This design was run with modified .lib files in place of the original ASAP7 PDK's. Gate delays, capacitances and power were changed (see the excerpt below), so these are not the results of the original ASAP7. The PDK's .lef, .gds and wire RC files are unchanged.

File: config.mk
export PLATFORM = asap7
export DESIGN_NAME = alu_arb_ctrl
export DESIGN_NICKNAME = d
export VERILOG_FILES = /design/src/rtl/alu_arb_ctrl.sv
export SDC_FILE = /design/constraint.sdc
export NUM_CORES = 1
export LEC_CHECK = 0
export ABC_AREA = 1
export BUFFER_PORTS_ARGS = -buffer_cell BUFx2_ASAP7_75t_R
export CAP_MARGIN = 20
export CORE_MARGIN = 1
export CORE_UTILIZATION = 54
export CORNER = TC
export DETAILED_ROUTE_END_ITERATION = 12
export GPL_ROUTABILITY_DRIVEN = 0
export PLACE_DENSITY_LB_ADDON = 0.2
export SYNTH_ARGS = -nofsm -noshare
export SYNTH_HDL_FRONTEND = slang
export SYNTH_SLANG_ARGS = --single-unit
export TC_NLDM_LIB_FILES = /design/modified/asap7sc7p5t_AO_RVT_TT_nldm_211120.lib /design/modified/asap7sc7p5t_INVBUF_RVT_TT_nldm_220122.lib /design/modified/asap7sc7p5t_OA_RVT_TT_nldm_211120.lib /design/modified/asap7sc7p5t_SIMPLE_RVT_TT_nldm_211120.lib /design/modified/asap7sc7p5t_SEQ_RVT_TT_nldm_220123.lib
export TNS_END_PERCENT = 30
File: constraint.sdc
# times in ps, capacitances in fF
create_clock -name clk -period 1052 [get_ports clk]
set_input_delay 0 -clock clk [delete_from_list [all_inputs] [get_ports clk]]
set_output_delay 0 -clock clk [all_outputs]
set_load 3 [all_outputs]
File: src/rtl/alu_arb_ctrl.sv
// alu_arb_ctrl: shares one W-bit ALU datapath among NREQ requesters.
// Grants one request at a time (round-robin), drives the ALU operand and
// selector controls, waits LAT cycles for the result and returns it with an
// error flag to the granted requester.
// Optional macro ALU_ARB_FIXED_PRIO_EN: fixed priority (lowest valid index
// wins) instead of round-robin; the round-robin pointer is then absent.
module alu_arb_ctrl #(
    parameter int unsigned NREQ = 2,
    parameter int unsigned W    = 8,
    parameter int unsigned LAT  = 2
) (
    input  logic              clk,
    input  logic              rst,
    input  logic              on,
    input  logic [NREQ-1:0]   req_valid,
    output logic [NREQ-1:0]   req_ready,
    input  logic [3*NREQ-1:0] req_op,
    input  logic [W*NREQ-1:0] req_a,
    input  logic [W*NREQ-1:0] req_b,
    output logic [W-1:0]      alu_num1,
    output logic [W-1:0]      alu_num2,
    output logic [2:0]        alu_in_selector,
    output logic [6:0]        alu_out_selector,
    input  logic [W-1:0]      alu_result,
    input  logic              alu_overflow,
    output logic              rsp_valid,
    output logic [2:0]        rsp_id,
    output logic [W-1:0]      rsp_data,
    output logic              rsp_error,
    output logic [1:0]        state
);

    localparam int unsigned CW = (LAT < 1) ? 1 : $clog2(LAT + 1);
    localparam logic [2:0] IN_RESET   = 3'b001;
    localparam logic [2:0] IN_LOAD    = 3'b010;
    localparam logic [2:0] IN_PERSIST = 3'b100;
    localparam logic [2:0] OP_ILLEGAL = 3'd7;

    typedef enum logic [1:0] {
        S_OFF       = 2'b00,
        S_READY     = 2'b01,
        S_RUN       = 2'b10,
        S_RUN_ERROR = 2'b11
    } state_t;

    state_t         state_q, state_d;
    logic [CW-1:0]  cnt_q, cnt_d;
    logic [W-1:0]   num1_q, num1_d;
    logic [W-1:0]   num2_q, num2_d;
    logic [6:0]     out_sel_q, out_sel_d;
    logic [2:0]     id_q, id_d;
    logic           rsp_valid_q, rsp_valid_d;
    logic [2:0]     rsp_id_q, rsp_id_d;
    logic [W-1:0]   rsp_data_q, rsp_data_d;
    logic           rsp_error_q, rsp_error_d;
`ifndef ALU_ARB_FIXED_PRIO_EN
    logic [2:0]     ptr_q, ptr_d;
`endif

    logic           gnt_found;
    logic [2:0]     gnt_idx;
    logic [2:0]     gnt_op;
    int unsigned    idx;

    // Grant search over valid requests (round-robin from pointer+1, or lowest index)
    always_comb begin
        gnt_found = 1'b0;
        gnt_idx   = '0;
        idx       = 0;
        for (int unsigned i = 0; i < NREQ; i++) begin
`ifdef ALU_ARB_FIXED_PRIO_EN
            idx = i;
`else
            idx = (32'(ptr_q) + 1 + i) % NREQ;
`endif
            if (!gnt_found && req_valid[idx]) begin
                gnt_found = 1'b1;
                gnt_idx   = 3'(idx);
            end
        end
        gnt_op = req_op[3*gnt_idx +: 3];
    end

    // Next-state, grant, operand latch and response logic
    always_comb begin
        state_d     = state_q;
        cnt_d       = cnt_q;
        num1_d      = num1_q;
        num2_d      = num2_q;
        out_sel_d   = out_sel_q;
        id_d        = id_q;
        rsp_valid_d = 1'b0;
        rsp_id_d    = rsp_id_q;
        rsp_data_d  = rsp_data_q;
        rsp_error_d = rsp_error_q;
`ifndef ALU_ARB_FIXED_PRIO_EN
        ptr_d       = ptr_q;
`endif
        req_ready   = '0;
        case (state_q)
            S_OFF: begin
                if (on) state_d = S_READY;
            end
            S_READY: begin
                if (!on) begin
                    state_d = S_OFF;
                end else if (gnt_found) begin
                    req_ready[gnt_idx] = 1'b1;
`ifndef ALU_ARB_FIXED_PRIO_EN
                    ptr_d = gnt_idx;
`endif
                    if (gnt_op == OP_ILLEGAL) begin
                        // Answered straight away; the ALU is never issued
                        rsp_valid_d = 1'b1;
                        rsp_error_d = 1'b1;
                        rsp_data_d  = '0;
                        rsp_id_d    = gnt_idx;
                        out_sel_d   = '0;
                    end else begin
                        num1_d    = req_a[W*gnt_idx +: W];
                        num2_d    = req_b[W*gnt_idx +: W];
                        out_sel_d = 7'd1 << gnt_op;
                        id_d      = gnt_idx;
                        cnt_d     = '0;
                        state_d   = S_RUN;
                    end
                end
            end
            S_RUN: begin
                // cnt 0 is the load cycle; the result is valid LAT cycles later
                if (cnt_q == CW'(LAT)) begin
                    rsp_valid_d = 1'b1;
                    rsp_data_d  = alu_result;
                    rsp_error_d = alu_overflow;
                    rsp_id_d    = id_q;
                    state_d     = alu_overflow ? S_RUN_ERROR : S_READY;
                end else begin
                    cnt_d = cnt_q + 1'b1;
                end
            end
            S_RUN_ERROR: begin
                state_d = S_READY;
            end
            default: state_d = S_OFF;
        endcase
    end

    // ALU input-select control derived from the current state
    always_comb begin
        alu_in_selector = IN_PERSIST;
        case (state_q)
            S_OFF, S_RUN_ERROR: alu_in_selector = IN_RESET;
            S_RUN:              alu_in_selector = (cnt_q == '0) ? IN_LOAD : IN_PERSIST;
            default:            alu_in_selector = IN_PERSIST;
        endcase
    end

    // State and datapath registers with asynchronous reset
    always_ff @(posedge clk or posedge rst) begin
        if (rst) begin
            state_q     <= S_OFF;
            cnt_q       <= '0;
            num1_q      <= '0;
            num2_q      <= '0;
            out_sel_q   <= '0;
            id_q        <= '0;
            rsp_valid_q <= 1'b0;
            rsp_id_q    <= '0;
            rsp_data_q  <= '0;
            rsp_error_q <= 1'b0;
`ifndef ALU_ARB_FIXED_PRIO_EN
            ptr_q       <= 3'(NREQ - 1);
`endif
        end else begin
            state_q     <= state_d;
            cnt_q       <= cnt_d;
            num1_q      <= num1_d;
            num2_q      <= num2_d;
            out_sel_q   <= out_sel_d;
            id_q        <= id_d;
            rsp_valid_q <= rsp_valid_d;
            rsp_id_q    <= rsp_id_d;
            rsp_data_q  <= rsp_data_d;
            rsp_error_q <= rsp_error_d;
`ifndef ALU_ARB_FIXED_PRIO_EN
            ptr_q       <= ptr_d;
`endif
        end
    end

    assign alu_num1         = num1_q;
    assign alu_num2         = num2_q;
    assign alu_out_selector = out_sel_q;
    assign rsp_valid        = rsp_valid_q;
    assign rsp_id           = rsp_id_q;
    assign rsp_data         = rsp_data_q;
    assign rsp_error        = rsp_error_q;
    assign state            = state_q;

endmodule
File: asap7_excerpts/config.mk
# From asap7/config.mk (excerpt)
# A value set with ?= is a default, which the design's own settings replace.
export DONT_USE_CELLS          = *x1p*_ASAP7* *xp*_ASAP7*
export DONT_USE_CELLS          += SDF* ICG*
export MIN_ROUTING_LAYER       ?= M2
export MIN_CLK_ROUTING_LAYER   ?= M4
export MAX_ROUTING_LAYER       ?= M7
File: asap7_excerpts/tech.lef
# From asap7/lef/asap7_tech_1x_201209.lef (excerpt)
LAYER M1
  TYPE ROUTING ;
  DIRECTION VERTICAL ;
  PITCH 0.036 ;
  WIDTH 0.018 ;
END M1
LAYER M2
  TYPE ROUTING ;
  DIRECTION HORIZONTAL ;
  WIDTH 0.018 ;
  PITCH 0.045 0.036 ;
END M2
LAYER M3
  TYPE ROUTING ;
  DIRECTION VERTICAL ;
  PITCH 0.036 ;
  WIDTH 0.018 ;
END M3
LAYER M4
  TYPE ROUTING ;
  DIRECTION HORIZONTAL ;
  PITCH 0.048 ;
  WIDTH 0.024 ;
END M4
LAYER M5
  TYPE ROUTING ;
  DIRECTION VERTICAL ;
  PITCH 0.048 ;
  WIDTH 0.024 ;
END M5
LAYER M6
  TYPE ROUTING ;
  DIRECTION HORIZONTAL ;
  PITCH 0.064 ;
  WIDTH 0.032 ;
END M6
LAYER M7
  TYPE ROUTING ;
  DIRECTION VERTICAL ;
  PITCH 0.064 ;
  WIDTH 0.032 ;
  TYPE ROUTING ;
  DIRECTION VERTICAL ;
END M7
# From asap7/lef/asap7sc7p5t_28_R_1x_220121a.lef (excerpt)
SITE asap7sc7p5t
  CLASS CORE ;
  SIZE 0.054 BY 0.270 ;
END asap7sc7p5t
File: asap7_excerpts/setRC.tcl
# From asap7/setRC.tcl (excerpt)
# kohm/um and fF/um, for estimates until the routed wires are extracted.
set_layer_rc -layer M2 -resistance 4.62311E-02 -capacitance 1.84542E-01
set_layer_rc -layer M3 -resistance 3.63251E-02 -capacitance 1.53955E-01
set_layer_rc -layer M4 -resistance 2.03083E-02 -capacitance 1.89434E-01
set_layer_rc -layer M5 -resistance 1.93005E-02 -capacitance 1.71593E-01
set_layer_rc -layer M6 -resistance 1.18619E-02 -capacitance 1.76146E-01
set_layer_rc -layer M7 -resistance 1.25311E-02 -capacitance 1.47030E-01
set_wire_rc -signal -resistance 3.23151E-02 -capacitance 1.73323E-01
set_wire_rc -clock -resistance 5.13971E-02 -capacitance 1.44549E-01
File: asap7_excerpts/modified/cells.lib
/* Modified .lib (not the original ASAP7 values) */
/* Excerpt of the modified library that the flow read. Cells: for some kinds of gate, the type with
   the most instances after synthesis of run 1. Some cells of the worst setup path after synthesis
   of run 1 are included. Delay tables are given for some arcs of that path, cut to the rows and
   columns near its slews and loads. Of an arc's conditions, only those that set its delay on the
   path are kept. The other tables are samples, cut to their first index points. All files have the
   units and conditions of the first. Everything else is left out. */
/* /design/modified/asap7sc7p5t_AO_RVT_TT_nldm_211120.lib (modified) */
library (asap7sc7p5t_AO_RVT_TT_nldm_211120) {
  delay_model : table_lookup;
  capacitive_load_unit (1,ff);
  leakage_power_unit : "1pW";
  time_unit : "1ps";
  voltage_unit : "1V";
  nom_voltage : 0.7;
  lu_table_template (delay_template_7x7_x1) {
    variable_1 : input_net_transition;
    variable_2 : total_output_net_capacitance;
  }
  power_lut_template (power_template_7x7_x1) {
    variable_1 : input_transition_time;
    variable_2 : total_output_net_capacitance;
  }
  cell (AOI21x1_ASAP7_75t_R) {
    area : 0.11664;
    leakage_power () {
      value : 290.736;
    }
    pin (Y) {
      direction : output;
      function : "(!A1 * !B) + (!A2 * !B)";
      timing () {
        related_pin : "A1";
        timing_sense : negative_unate;
        timing_type : combinational;
        cell_fall (delay_template_7x7_x1) {
          index_1 ("20, 40");
          index_2 ("1.44, 2.88, 5.76");
          values ( \
            "15.6201, 20.1816, 28.734", \
            "20.3512, 26.3092, 35.9407" \
          );
        }
      }
      internal_power () {
        related_pin : "B";
        when : "(!A1 * !A2)";
        rise_power (power_template_7x7_x1) {
          index_1 ("5, 10");
          index_2 ("0.36, 0.72, 1.44");
          values ( \
            "0.268876, 0.27306, 0.278165", \
            "0.262787, 0.26799, 0.272698" \
          );
        }
      }
    }
    pin (A1) {
      direction : input;
      capacitance : 1.22377;
      rise_capacitance : 1.20871;
      fall_capacitance : 1.22377;
    }
    pin (A2) {
      direction : input;
      capacitance : 1.05962;
      rise_capacitance : 1.05962;
      fall_capacitance : 1.05871;
    }
    pin (B) {
      direction : input;
      capacitance : 1.24781;
      rise_capacitance : 1.24781;
      fall_capacitance : 1.24564;
    }
  }
}
/* /design/modified/asap7sc7p5t_INVBUF_RVT_TT_nldm_220122.lib (modified) */
library (asap7sc7p5t_INVBUF_RVT_TT_nldm_211120) {
  lu_table_template (delay_template_7x7_x1) {
    variable_1 : input_net_transition;
    variable_2 : total_output_net_capacitance;
  }
  cell (BUFx2_ASAP7_75t_R) {
    area : 0.0729;
    leakage_power () {
      value : 270.123;
    }
    pin (Y) {
      direction : output;
      function : "A";
    }
    pin (A) {
      direction : input;
      capacitance : 0.512908;
      rise_capacitance : 0.512908;
      fall_capacitance : 0.512861;
    }
  }
  cell (BUFx6f_ASAP7_75t_R) {
    area : 0.1458;
    pin (Y) {
      direction : output;
      function : "A";
      timing () {
        related_pin : "A";
        timing_sense : positive_unate;
        timing_type : combinational;
        cell_fall (delay_template_7x7_x1) {
          index_1 ("20, 40, 80");
          index_2 ("11.52, 23.04, 46.08");
          values ( \
            "33.241, 41.4217, 57.0445", \
            "40.8712, 49.119, 64.7212", \
            "51.4531, 59.9146, 75.6204" \
          );
        }
      }
    }
    pin (A) {
      direction : input;
      capacitance : 1.15476;
      rise_capacitance : 1.15362;
      fall_capacitance : 1.15476;
    }
  }
  cell (INVx1_ASAP7_75t_R) {
    area : 0.04374;
    leakage_power () {
      value : 58.321;
    }
    pin (Y) {
      direction : output;
      function : "!A";
    }
    pin (A) {
      direction : input;
      capacitance : 0.607529;
      rise_capacitance : 0.607529;
      fall_capacitance : 0.607254;
    }
  }
  cell (INVx4_ASAP7_75t_R) {
    area : 0.08748;
    pin (Y) {
      direction : output;
      function : "!A";
      timing () {
        related_pin : "A";
        timing_sense : negative_unate;
        timing_type : combinational;
        cell_rise (delay_template_7x7_x1) {
          index_1 ("40, 80");
          index_2 ("5.76, 11.52");
          values ( \
            "26.4705, 36.7175", \
            "35.7863, 50.0886" \
          );
        }
      }
    }
    pin (A) {
      direction : input;
      capacitance : 2.28972;
      rise_capacitance : 2.28938;
      fall_capacitance : 2.28972;
    }
  }
}
/* /design/modified/asap7sc7p5t_OA_RVT_TT_nldm_211120.lib (modified) */
library (asap7sc7p5t_OA_RVT_TT_nldm_211120) {
  lu_table_template (delay_template_7x7_x1) {
    variable_1 : input_net_transition;
    variable_2 : total_output_net_capacitance;
  }
  cell (OA21x2_ASAP7_75t_R) {
    area : 0.10206;
    leakage_power () {
      value : 208.052;
    }
    pin (Y) {
      direction : output;
      function : "(A1 * B) + (A2 * B)";
      timing () {
        related_pin : "B";
        timing_sense : positive_unate;
        timing_type : combinational;
        when : "(A1 * !A2)";
        cell_rise (delay_template_7x7_x1) {
          index_1 ("10, 20, 40");
          index_2 ("1.44, 2.88, 5.76");
          values ( \
            "21.3375, 24.7562, 30.7017", \
            "23.4661, 26.8793, 32.814", \
            "27.2445, 30.6992, 36.6859" \
          );
        }
      }
    }
    pin (A1) {
      direction : input;
      capacitance : 0.63234;
      rise_capacitance : 0.623745;
      fall_capacitance : 0.63234;
    }
    pin (A2) {
      direction : input;
      capacitance : 0.666776;
      rise_capacitance : 0.665673;
      fall_capacitance : 0.666776;
    }
    pin (B) {
      direction : input;
      capacitance : 0.652826;
      rise_capacitance : 0.652826;
      fall_capacitance : 0.644227;
    }
  }
}
/* /design/modified/asap7sc7p5t_SIMPLE_RVT_TT_nldm_211120.lib (modified) */
library (asap7sc7p5t_SIMPLE_RVT_TT_nldm_211120) {
  lu_table_template (delay_template_7x7_x1) {
    variable_1 : input_net_transition;
    variable_2 : total_output_net_capacitance;
  }
  power_lut_template (power_template_7x7_x1) {
    variable_1 : input_transition_time;
    variable_2 : total_output_net_capacitance;
  }
  cell (AND2x2_ASAP7_75t_R) {
    area : 0.08748;
    leakage_power () {
      value : 250.143;
    }
    pin (Y) {
      direction : output;
      function : "(A * B)";
      timing () {
        related_pin : "A";
        timing_sense : positive_unate;
        timing_type : combinational;
        cell_rise (delay_template_7x7_x1) {
          index_1 ("5, 10");
          index_2 ("1.44, 2.88");
          values ( \
            "31.787, 37.6485", \
            "33.7684, 39.6122" \
          );
        }
      }
    }
    pin (A) {
      direction : input;
      capacitance : 0.410827;
      rise_capacitance : 0.410827;
      fall_capacitance : 0.399588;
    }
    pin (B) {
      direction : input;
      capacitance : 0.447374;
      rise_capacitance : 0.447121;
      fall_capacitance : 0.447374;
    }
  }
  cell (NAND2x1_ASAP7_75t_R) {
    area : 0.08748;
    leakage_power () {
      value : 115.869;
    }
    pin (Y) {
      direction : output;
      function : "(!A) + (!B)";
      timing () {
        related_pin : "B";
        timing_sense : negative_unate;
        timing_type : combinational;
        cell_rise (delay_template_7x7_x1) {
          index_1 ("20, 40");
          index_2 ("0.72, 1.44");
          values ( \
            "17.0348, 21.4783", \
            "22.7532, 28.8157" \
          );
        }
      }
      internal_power () {
        related_pin : "B";
        rise_power (power_template_7x7_x1) {
          index_1 ("5, 10");
          index_2 ("0.72, 1.44");
          values ( \
            "0.14736, 0.153222", \
            "0.141563, 0.146156" \
          );
        }
      }
    }
    pin (A) {
      direction : input;
      capacitance : 0.742637;
      rise_capacitance : 0.742637;
      fall_capacitance : 0.715478;
    }
    pin (B) {
      direction : input;
      capacitance : 0.742748;
      rise_capacitance : 0.741632;
      fall_capacitance : 0.742748;
    }
  }
  cell (NOR2x1_ASAP7_75t_R) {
    area : 0.08748;
    leakage_power () {
      value : 87.8072;
    }
    pin (Y) {
      direction : output;
      function : "(!A * !B)";
      timing () {
        related_pin : "A";
        timing_sense : negative_unate;
        timing_type : combinational;
        cell_rise (delay_template_7x7_x1) {
          index_1 ("10, 20, 40, 80");
          index_2 ("1.44, 2.88, 5.76");
          values ( \
            "12.3957, 17.455, 27.4658", \
            "14.86, 19.9464, 29.9823", \
            "18.345, 24.3423, 34.8031", \
            "23.1335, 30.6765, 43.038" \
          );
        }
      }
    }
    pin (A) {
      direction : input;
      capacitance : 1.01137;
      rise_capacitance : 0.97338;
      fall_capacitance : 1.01137;
    }
    pin (B) {
      direction : input;
      capacitance : 1.02735;
      rise_capacitance : 1.02735;
      fall_capacitance : 1.02486;
    }
  }
  cell (OR3x1_ASAP7_75t_R) {
    area : 0.08748;
    leakage_power () {
      value : 107.677;
    }
    pin (Y) {
      direction : output;
      function : "(A) + (B) + (C)";
      timing () {
        related_pin : "A";
        timing_sense : positive_unate;
        timing_type : combinational;
        cell_fall (delay_template_7x7_x1) {
          index_1 ("20, 40, 80");
          index_2 ("1.44, 2.88, 5.76");
          values ( \
            "30.9159, 36.4157, 46.0032", \
            "36.0805, 41.6397, 51.2013", \
            "43.758, 49.4744, 59.3934" \
          );
        }
      }
    }
    pin (A) {
      direction : input;
      capacitance : 0.449547;
      rise_capacitance : 0.449547;
      fall_capacitance : 0.447953;
    }
    pin (B) {
      direction : input;
      capacitance : 0.420327;
      rise_capacitance : 0.411725;
      fall_capacitance : 0.420327;
    }
    pin (C) {
      direction : input;
      capacitance : 0.420544;
      rise_capacitance : 0.411139;
      fall_capacitance : 0.420544;
    }
  }
  cell (TIEHIx1_ASAP7_75t_R) {
    area : 0.04374;
    leakage_power () {
      value : 1.58707;
    }
    pin (H) {
      direction : output;
      function : "1";
    }
  }
  cell (XNOR2x2_ASAP7_75t_R) {
    area : 0.16038;
    leakage_power () {
      value : 447.055;
    }
    pin (Y) {
      direction : output;
      function : "(A * B) + (!A * !B)";
      timing () {
        related_pin : "A";
        timing_sense : positive_unate;
        timing_type : combinational;
        when : "B";
        cell_rise (delay_template_7x7_x1) {
          index_1 ("5, 10");
          index_2 ("1.44, 2.88");
          values ( \
            "34.6334, 40.4782", \
            "36.4594, 42.3035" \
          );
        }
      }
    }
    pin (A) {
      direction : input;
      capacitance : 1.08937;
      rise_capacitance : 1.0846;
      fall_capacitance : 1.08937;
    }
    pin (B) {
      direction : input;
      capacitance : 1.05319;
      rise_capacitance : 1.05319;
      fall_capacitance : 0.936062;
    }
  }
}
/* /design/modified/asap7sc7p5t_SEQ_RVT_TT_nldm_220123.lib (modified) */
library (asap7sc7p5t_SEQ_RVT_TT_nldm_220123) {
  lu_table_template (delay_template_7x7) {
    variable_1 : input_net_transition;
    variable_2 : total_output_net_capacitance;
  }
  power_lut_template (passive_power_template_7x1) {
    variable_1 : input_transition_time;
  }
  cell (DFFASRHQNx1_ASAP7_75t_R) {
    area : 0.37908;
    leakage_power () {
      value : 588.652;
    }
    pin (QN) {
      direction : output;
      function : "IQN";
      timing () {
        related_pin : "CLK";
        timing_sense : non_unate;
        timing_type : rising_edge;
        cell_fall (delay_template_7x7) {
          index_1 ("5, 10");
          index_2 ("2.88, 5.76");
          values ( \
            "99.4798, 119.355", \
            "102.039, 121.914" \
          );
        }
      }
    }
    pin (CLK) {
      direction : input;
      capacitance : 0.499931;
      rise_capacitance : 0.499931;
      fall_capacitance : 0.497984;
      internal_power () {
        when : "(!D * !RESETN * !SETN * !QN)";
        rise_power (passive_power_template_7x1) {
          index_1 ("5, 10, 20");
          values ( \
            "0.218951, 0.216569, 0.212567" \
          );
        }
      }
    }
    pin (D) {
      direction : input;
      capacitance : 0.606613;
      rise_capacitance : 0.606613;
      fall_capacitance : 0.603455;
    }
    pin (RESETN) {
      direction : input;
      capacitance : 0.798973;
      rise_capacitance : 0.798973;
      fall_capacitance : 0.79631;
    }
    pin (SETN) {
      direction : input;
      capacitance : 1.16581;
      rise_capacitance : 1.16342;
      fall_capacitance : 1.16581;
    }
    ff (IQN,IQNN) {
      clear : "!SETN";
      clocked_on : "CLK";
      next_state : "!D";
      preset : "!RESETN";
    }
  }
}
(results with the modified .lib)
# The excerpt's cells in the synthesized netlist of run 1
# synth_cell_usage
lib_cell,n,total_area_um2
INVx1,52,2.274
DFFASRHQNx1,40,15.163
NAND2x1,30,2.624
AOI21x1,22,2.566
OA21x2,21,2.143
NOR2x1,17,1.487
AND2x2,16,1.400
BUFx2,7,0.510
BUFx6f,2,0.292
OR3x1,2,0.175
XNOR2x2,1,0.160
INVx4,1,0.087
TIEHIx1,1,0.044
other types (14),55,6.678
all cells,267,35.604

# Slew, load and delay along the worst setup path after synthesis of run 1
# Ideal clock, no wire load.
# synth_path_start
path_kind,flip-flop to flip-flop
launch_clock_arrival_ps,0.0
# synth_arcs
lib_cell,arc,edges,input_slew_ps,fanout,load_cap_fF,cell_delay_ps,t_out_ps
DFFASRHQNx1,CLK -> QN,rise -> fall,0.0,3,3.94,104.2,104.2
INVx4,A -> Y,fall -> rise,66.5,6,7.63,36.8,141.1
NAND2x2,B -> Y,rise -> fall,43.0,5,4.04,25.6,166.7
OR3x1,A -> Y,fall -> fall,30.4,3,3.47,41.1,207.8
NOR2x1,A -> Y,fall -> rise,28.0,4,2.58,20.6,228.4
AOI21x1,A1 -> Y,rise -> fall,25.4,3,2.86,21.8,250.1
BUFx6f,A -> Y,fall -> fall,27.2,10,13.59,37.5,287.6
NAND2x1,B -> Y,fall -> rise,24.9,1,0.65,18.0,305.6
OA21x2,B -> Y,rise -> rise,26.2,1,0.61,22.6,328.2
# synth_capture
arrival_ps,328.2
required_time_ps,1024.2
setup_slack_ps,695.9

(results with the modified .lib)
==> results.cfg, run 1 <==
[placement]
place_area_um2 = 44.7
io_buffer_count = 92
hpwlAfterDp_um = 523

[sta]
rsz0062_at_grt = no
whs_ps = -3.19
setup_viol = 0
layout_worst_path_cycle_share = 0.433
min_period_ps = 456
tightest_slew_ps = 167
slew_headroom = 0.477
final_hold_viol_count = 3
skew_ps = 5.42
setup-tns-final_ps = 0
maxSlewViolCount = 0
fmax_mhz = 2190

[final_layout]
drive_above_1_share = 0.519
layout_commonest_cell = BUFx2
n_antenna_cell = 0
layout_common_cells = BUFx2, INVx1, DFFASRHQNx1, TIEHIx1, NAND2x1
area_growth_pct = 46.2
fin_area_um2 = 52.0
postLayoutCoreUtil = 0.826
finalNetCount = 538
final.fill_count = 310
regArea_um2 = 15.2
multi_input_area_um2 = 16.5

[logic_synthesis]
postSynthCellCount = 267
synth_xor_xnor_area_share = 0.00450
synth_comb_area_leader = simple AND/OR/NAND/NOR gates
synth_area_leaders = DFFASRHQNx1, NAND2x1, AOI21x1, INVx1, OA21x2
yosys_warnings = 1
yosys.area_share.adder = 0
synth_compound_area_frac = 0.223
seq_area_frac_synth = 0.426
synth_top_area_frac = 0.426
ys_ff_latch = 40
synth-simple-area-share = 0.235
ys_types = 27
synth_area_leader_cell = DFFASRHQNx1
synth.avg_cell_area_um2 = 0.133
syn-cell-area_um2 = 35.6

[clock_network]
cts.repair.resized = 0
clk_latency_ps = 66
cts_num_sinks = 40
htreeDepth = 2
cts_root_buffer = BUFx2
cts_tree = done
clk_pin_slew_ps = 45
clk_path_buf_depth = 2
numCtsBuffers = 5

[detailed_routing]
via_per_inst = 5.58
wl_per_cell_um = 1.39
drt_pass1_iterations = 3
ant_nets = 0
vias = 3037
drt_iter0_markers = 44
drt_wl_total_um = 755
drc_errors = 0

[critical_path]
cp_slowest_stage_delay_ps = 107
path_class = reg -> reg
cp_data_required_time_ps = 1098
slowest_stage = DFFASRHQNx1
worst-path-max-fanout = 21
worstPathCellList = INVx1 -> AOI21x1 -> NOR2x1 -> NOR2x2 -> BUFx2 -> NOR2x2 -> AOI21x1 -> BUFx3 -> NAND2x1 -> OA21x2
crit_path_start_kind = register
endpoint_kind = register
arrival_ps = 502

[power]
p_sw_frac = 0.471
p_int_w = 0.000116
p_leak_nw = 65.5
seq_power_share = 0.306
pwr-share-clk = 0.094
irDropWorstVdd_uv = 1040
power.switching_w = 0.000103
power_density_nw_per_um2 = 4200
combinationalPowerShare = 0.599
power.total_w = 0.000219

[die]
die_w_um = 10.1
core-area_um2 = 63.0
start_util = 0.565
die-area_um2 = 102
pin_count = 95
die_h_um = 10.1
num_rows = 29

[global_route]
grt_max_degree = 41
grt_use_total = 0.0983
grt_pass1_vias = 3056
grt_overflow = 0
grt_first_pass_wirelength_mm = 1.30

[status]
status = finished with violations
violations = negative hold slack

[min_path]
hp-class = in -> async

[run]
cap_violations = 0
==> cell type report <==
type                    instances  area share
tie cells                      42      0.0353
clock buffers                   7      0.0115
inverters                      55      0.0479
repair buffers                187       0.265
well taps                      58      0.0325
flip-flops and latches         40       0.291
multi-input cells             155       0.316
==> cell families (layout without fill, tap and decap cells) <==
group	after synthesis	after routing
XOR/XNOR	1	1
AND/OR/NAND/NOR	84	84
AO/OA/AOI/OAI	70	70
buffers and inverters	70	249
other	2	42
flip-flops	40	40
==> per-layer routing <==
metal / share of wire / GRT usage / wire length [um] / up-vias
M1: - / - / - / 1211
M2: 0.32 / 0.189 / 241 / 1581
M3: 0.50 / 0.210 / 377 / 190
M4: 0.12 / 0.0442 / 90 / 55
M5: 0.060 / 0.0368 / 45 / 0
M6: 0 / 0 / 0 / 0
M7: 0 / 0 / 0 / -
==> per-stage QoR <==
stage               worst slack, ps  cells
global route                    577    544
global placement                563    444
floorplan                       696    307
CTS                             600    543
detailed placement              626    445
finish                          596    544
==> state kept, by name (all words and copies together) (netlist names), 2 cells and up <==
name,flops
rsp_data,8
alu_num2,8
state,2
cnt_q,2
alu_num1,8
alu_out_selector,7
==> power by group through the flow <==
stage                     clock network (W)   logic, W  registers (W)
after detailed placement                  0   0.000122      0.0000685
final                             0.0000206   0.000131      0.0000670
after global placement                    0   0.000120      0.0000682
after CTS                         0.0000209   0.000131      0.0000671
after floorplan                           0  0.0000978      0.0000665
after global routing              0.0000221   0.000138      0.0000680
==> worst max-delay path: cells and delay by family (launching register included) <==
kind / cells / cell delay, ps
DFF: 1 / 107
buffers and inverters: 3 / 129
AOI/OAI and AO/OA: 3 / 89
and+or+nand+nor: 4 / 105
==> cells in the mapped netlist <==
library cell and number:
AND2x2 16, AND3x1 2, AO21x1 4, AO22x1 4, AO32x1 3, AOI21x1 22, BUFx2 7, BUFx3 3
BUFx4f 3, BUFx6f 2, DFFASRHQNx1 40, INVx1 52, INVx2 2, INVx4 1, NAND2x1 30, NAND2x2 9
NOR2x1 17, NOR2x2 6, NOR3x1 2, OA21x2 21, OA31x2 1, OAI21x1 14, OAI22x1 1, OR3x1 2
TIEHIx1 1, TIELOx1 1, XNOR2x2 1
==> path summary, 6_finish.rpt <==
kind / cells after the start / slack, ps / from / endpoint
worst max-delay path: 10 / 596 / ptr_q[0]$_DFFE_PP1P_ / rsp_error$_DFFE_PP0P_
worst min-delay path: 5 / -3 / rst / alu_num2[6]$_DFFE_PP0P_
worst max register to register: 10 / 596 / ptr_q[0]$_DFFE_PP1P_ / rsp_error$_DFFE_PP0P_
worst min register to register: 1 / 82 / id_q[0]$_DFFE_PP0P_ / id_q[0]$_DFFE_PP0P_
max in group asynchronous: 5 / 935 / rst / ptr_q[0]$_DFFE_PP1P_
min in group clk: 6 / 2 / req_b[7] / alu_num2[7]$_DFFE_PP0P_
==> what timing repair did <==
action / CTS / global route
setup buffers: 0 / 0
endpoints found under the hold margin: 76 / 1
hold buffers: 91 / 1
No activity file was read; power rests on OpenSTA's default activity.
==> run 2: changes to the inputs <==
CORE_UTILIZATION = 52   (was 54)
clock period = 420 ps   (was 1052 ps; I/O delays follow)
(results with the modified .lib)
==> run 2 against run 1 <==
Compared with the run above:
- the flow now finishes without violations
- hold slack gained 5.3 ps
- global-route usage shrank 0.35 points
- combinational power grew to 2.6 times the previous value
- clock-buffer cell count is the same
- routed wire length grew 8.1%
- critical path type unchanged
==> results.cfg, run 2 (synthesis gave the netlist of run 1 again) <==
[status]
status = finished, final reports clean

[final_layout]
layout_common_cells = BUFx2, INVx1, DFFASRHQNx1, TIEHIx1, NAND2x1
final.fill_count = 315
drive_above_1_share = 0.534
layout_commonest_cell = BUFx2
area_growth_pct = 50.0
finalNetCount = 556
stdcell_count = 564
n_antenna_cell = 0

[placement]
dp_slack_ps = 41.5
hpwlAfterDp_um = 530
dp_cells = 451
io_buffer_count = 92

[power]
p_leak_nw = 69.2
p_int_w = 0.000295
combinationalPowerShare = 0.608
power_density_nw_per_um2 = 10400
seq_power_share = 0.299
pwr-share-clk = 0.094
power.switching_w = 0.000263
irDropWorstVdd_uv = 2790
p_sw_frac = 0.472

[detailed_routing]
top_layer = M5
vias = 3140
drc_errors = 0
drt-m2-wl_um = 281
ant_nets = 0
wl_m3_um = 412
wl_per_cell_um = 1.45
drt_wl_total_um = 816
wl_m4_um = 79
drt_iter0_markers = 34
drt_pass1_iterations = 4
via_per_inst = 5.57

[sta]
rsz0062_at_grt = no
slew_headroom = 0.606
final_hold_viol_count = 0
setup-tns-final_ps = 0
setup_viol = 0
fmax_mhz = 2530
layout_worst_path_cycle_share = 0.943
tightest_slew_ps = 126
min_period_ps = 396
maxSlewViolCount = 0
worst_slack_ps = 24.0
skew_ps = 6.20

[critical_path]
worstPathCellList = INVx4 -> NAND2x2 -> OR3x1 -> NOR2x1 -> AOI21x1 -> BUFx6f -> NAND2x1 -> OA21x2
worst-path-max-fanout = 21
cp_slowest_stage_delay_ps = 125
path_class = reg -> reg
endpoint_kind = register
cp_data_required_time_ps = 469
slowest_stage = DFFASRHQNx1
crit_path_start_kind = register
arrival_ps = 444

[clock_network]
cts.repair.resized = 0
cts_root_buffer = BUFx2
htreeDepth = 2
clk_pin_slew_ps = 44
numCtsBuffers = 5
cts_setup_buffers = 0
cts_num_sinks = 40
cts_tree = done
clk_latency_ps = 67
clk_path_buf_depth = 2

[die]
die_h_um = 10.3
die_w_um = 10.3
num_rows = 30
core-area_um2 = 66.5
die-area_um2 = 106
start_util = 0.536
pin_count = 95

[run]
cap_violations = 0

[min_path]
hp-class = in -> reg

[global_route]
grt_overflow = 0
grt_use_total = 0.0948
grt_first_pass_wirelength_mm = 1.34
grt_max_degree = 35
grt_pass1_vias = 3153
## run 2: changes by cell type in the layout (fill, tap and decap cells not counted)
cell | previous run | this run
BUFx6f | 0 | 1
BUFx3 | 2 | 6
BUFx2 | 189 | 202
NOR2x1 | 17 | 18
BUFx10 | 1 | 0
## run 2: final cells by class
cell class                 instances  area, um2  share of cell area
multi-input combinational        156       16.5               0.310
tie                               42       1.84              0.0344
sequential                        40       15.2               0.284
clock buffer                       7      0.598              0.0112
timing repair buffer             204       15.0               0.281
inverter                          55       2.49              0.0467
tap                               60       1.75              0.0328
## run 2: power groups by stage
stage | registers (W) | clock network (W) | logic, W
after floorplan | 0.000167 | 0 | 0.000245
after global placement | 0.000169 | 0 | 0.000307
after detailed placement | 0.000170 | 0 | 0.000309
after CTS | 0.000166 | 0.0000529 | 0.000337
after global routing | 0.000169 | 0.0000557 | 0.000355
final | 0.000167 | 0.0000523 | 0.000339
## run 2: timing repair
action | 4_1_cts | 5_1_grt
hold buffers | 101 | 4
setup endpoints to repair | 0 | 3
endpoints found under the hold margin | 54 | 3
## run 2: final timing paths
| check | from | cells after the start | slack [ps] | endpoint |
|---|---|---|---|---|
| max | state[0]$_DFFE_PP0P_ | 8 | 24 | rsp_id[0]$_DFFE_PP0P_ |
| min | req_a[6] | 6 | 2 | alu_num1[6]$_DFFE_PP0P_ |
| max reg2reg | state[0]$_DFFE_PP0P_ | 8 | 24 | rsp_id[0]$_DFFE_PP0P_ |
| min reg2reg | id_q[0]$_DFFE_PP0P_ | 1 | 82 | id_q[0]$_DFFE_PP0P_ |
| max in group asynchronous | rst | 8 | 309 | alu_out_selector[5]$_DFFE_PP0P_ |
| min in group asynchronous | rst | 7 | 21 | ptr_q[0]$_DFFE_PP1P_ |
## run 2: routing by layer
metal,track usage,vias up
M7,0,-
M6,0,0
M5,0.0378,0
M4,0.0303,59
M3,0.201,199
M2,0.193,1634
M1,-,1248
## run 2: critical path, delay by kind of cell (launching register included)
kind	cells	cell delay, ps
compound gates	2	41
flops	1	125
buf+inv	2	76
simple gates	4	131
## run 2: stage by stage
step,power (W),utilization,instance area (um2),hold WS (ps)
after detailed placement,0.000479,0.678,45.1,19.9
after global placement,0.000476,0.678,45.1,19.7
final,0.000558,0.804,53.4,2.15
after global routing,0.000580,0.804,53.4,0.218
after floorplan,0.000412,-,37.4,4.45
after CTS,0.000556,0.798,53.0,-10.6
==> run 3: changes to the inputs <==
CORE_UTILIZATION = 47   (was 52)
CTS_CLUSTER_SIZE = 16   (was default)
RECOVER_POWER = 100   (was default)
clock period = 360 ps   (was 420 ps; I/O delays follow)
(results with the modified .lib)
==> run 3 against run 2 <==
Compared with the run above:
- power increased by 21%
- highest routed layer unchanged
- first-iteration DRC count decreased by 59%
- routed wire length increased by 2.6%
- non-clock buffer count increased by 23
- largest power group unchanged
- maximum frequency increased by 13%
- critical path type unchanged
- critical path depth increased by 1
- global-route usage decreased by 0.11 points
==> results.cfg, run 3 (synthesis gave the netlist of run 1 again) <==
[power]
irDropWorstVdd_uv = 3280
power_density_nw_per_um2 = 12100
power.total_w = 0.000674
p_leak_nw = 76.2

[final_layout]
finalNetCount = 578
area_growth_pct = 56.6
layout_commonest_cell = BUFx2
fin_area_um2 = 55.8
drive_above_1_share = 0.559
n_antenna_cell = 0
layout_common_cells = BUFx2, INVx1, DFFASRHQNx1, TIEHIx1, NAND2x1

[critical_path]
cp_slowest_stage_delay_ps = 104
crit_path_start_kind = register
path_class = reg -> reg
endpoint_kind = register
cp_data_required_time_ps = 400
worstPathCellList = BUFx3 -> OAI21x1 -> NOR2x1 -> NOR2x2 -> NOR3x1 -> NOR2x2 -> BUFx4f -> NAND2x1 -> OAI21x1
worst-path-max-fanout = 9
slowest_stage = DFFASRHQNx1
arrival_ps = 390

[run]
cap_violations = 0

[sta]
whs_ps = 2.82
min_period_ps = 350
fmax_mhz = 2850
rsz0062_at_grt = yes
worst_slack_ps = 9.74
slew_headroom = 0.617
skew_ps = 5.90
layout_worst_path_cycle_share = 0.973
tightest_slew_ps = 123
maxSlewViolCount = 0
final_hold_viol_count = 0
setup_viol = 0

[global_route]
grt_first_pass_wirelength_mm = 1.38
grt_util_m2 = 0.188
grt_use_total = 0.0937
grt_overflow = 0
grt_use_m3 = 0.199
grt_pass1_vias = 3210
grt_max_degree = 23
busiest_layer = M3
grt_use_m4 = 0.0307

[placement]
hpwlAfterDp_um = 573
dp_slack_ps = 5.00
place_area_um2 = 46.1
io_buffer_count = 92

[clock_network]
clk_pin_slew_ps = 46
htreeDepth = 2
clk_latency_ps = 66
cts_num_sinks = 40
cts_root_buffer = BUFx2
cts_tree = done
numCtsBuffers = 5
clk_path_buf_depth = 2

[detailed_routing]
drt_iter0_markers = 14
vias = 3197
drc_errors = 0
drt_wl_total_um = 837
wl_per_cell_um = 1.42
via_per_inst = 5.44
ant_nets = 0
drt_pass1_iterations = 2

[die]
die_w_um = 10.7
num_rows = 31
die-area_um2 = 115
die_h_um = 10.7
core-area_um2 = 72.3
pin_count = 95
start_util = 0.492

[min_path]
hp-class = in -> reg

[status]
status = finished, final reports clean
## run 3: changes by cell type in the layout (fill, tap and decap cells not counted), sizes merged
cell,change
NOR2,-1
BUF,+23
## run 3: area by class of cell
type                    instances  area (um2)
clock buffers                   7       0.598
fillers                       358        16.6
inverters                      55        2.49
multi-input cells             155        16.5
flip-flops and latches         40        15.2
well taps                      62        1.81
tie cells                      42        1.84
repair buffers                227        17.3
## run 3: what timing repair did
item | 4_1_cts | 5_1_grt
setup buffers | 4 | 5
endpoints found under the hold margin | 56 | 7
cloned | 0 | 1
resized for setup | 4 | 7
hold buffers | 101 | 7
pin swaps | 1 | 2
setup endpoints to repair | 17 | 18
## run 3: report_power, final
group	switching (W)	internal [W]	leakage [nW]
clock	0.0000431	0.0000179	1.22
sequential	0.0000219	0.000168	13.9
combinational	0.000247	0.000177	61.1
total	0.000312	0.000362	76.2
## run 3: worst paths after layout
| kind | startpoint | depth (start not counted) | to | slack, ps |
|---|---|---|---|---|
| max | ptr_q[0]$_DFFE_PP1P_ | 9 | id_q[0]$_DFFE_PP0P_ | 10 |
| min | req_a[7] | 6 | alu_num1[7]$_DFFE_PP0P_ | 3 |
| max reg2reg | ptr_q[0]$_DFFE_PP1P_ | 9 | id_q[0]$_DFFE_PP0P_ | 10 |
| min reg2reg | id_q[0]$_DFFE_PP0P_ | 1 | id_q[0]$_DFFE_PP0P_ | 80 |
| max in group asynchronous | rst | 8 | rsp_data[7]$_DFFE_PP0P_ | 226 |
| min in group asynchronous | rst | 7 | ptr_q[0]$_DFFE_PP1P_ | 35 |
## run 3: through the flow
step                 util  instances  setup TNS (ps)
finish              0.771        588               0
global placement    0.638        463               0
global route        0.771        588           -19.7
CTS                 0.755        575               0
floorplan               -        307               0
detailed placement  0.638        463               0
## run 3: metal layers
metal,wire length [um],share of wire,vias to the layer above
M2,288,0.34,1669
M6,0,0,0
M3,424,0.51,174
M5,52,0.062,0
M1,-,-,1291
M4,71,0.085,63
M7,0,0,-
## run 3: worst max-delay path, delay by kind of cell, from the launching register on
kind	cells	cell delay (ps)
and+or+nand+nor	5	110
DFF	1	104
buffers and inverters	2	69
AOI/OAI and AO/OA	2	38
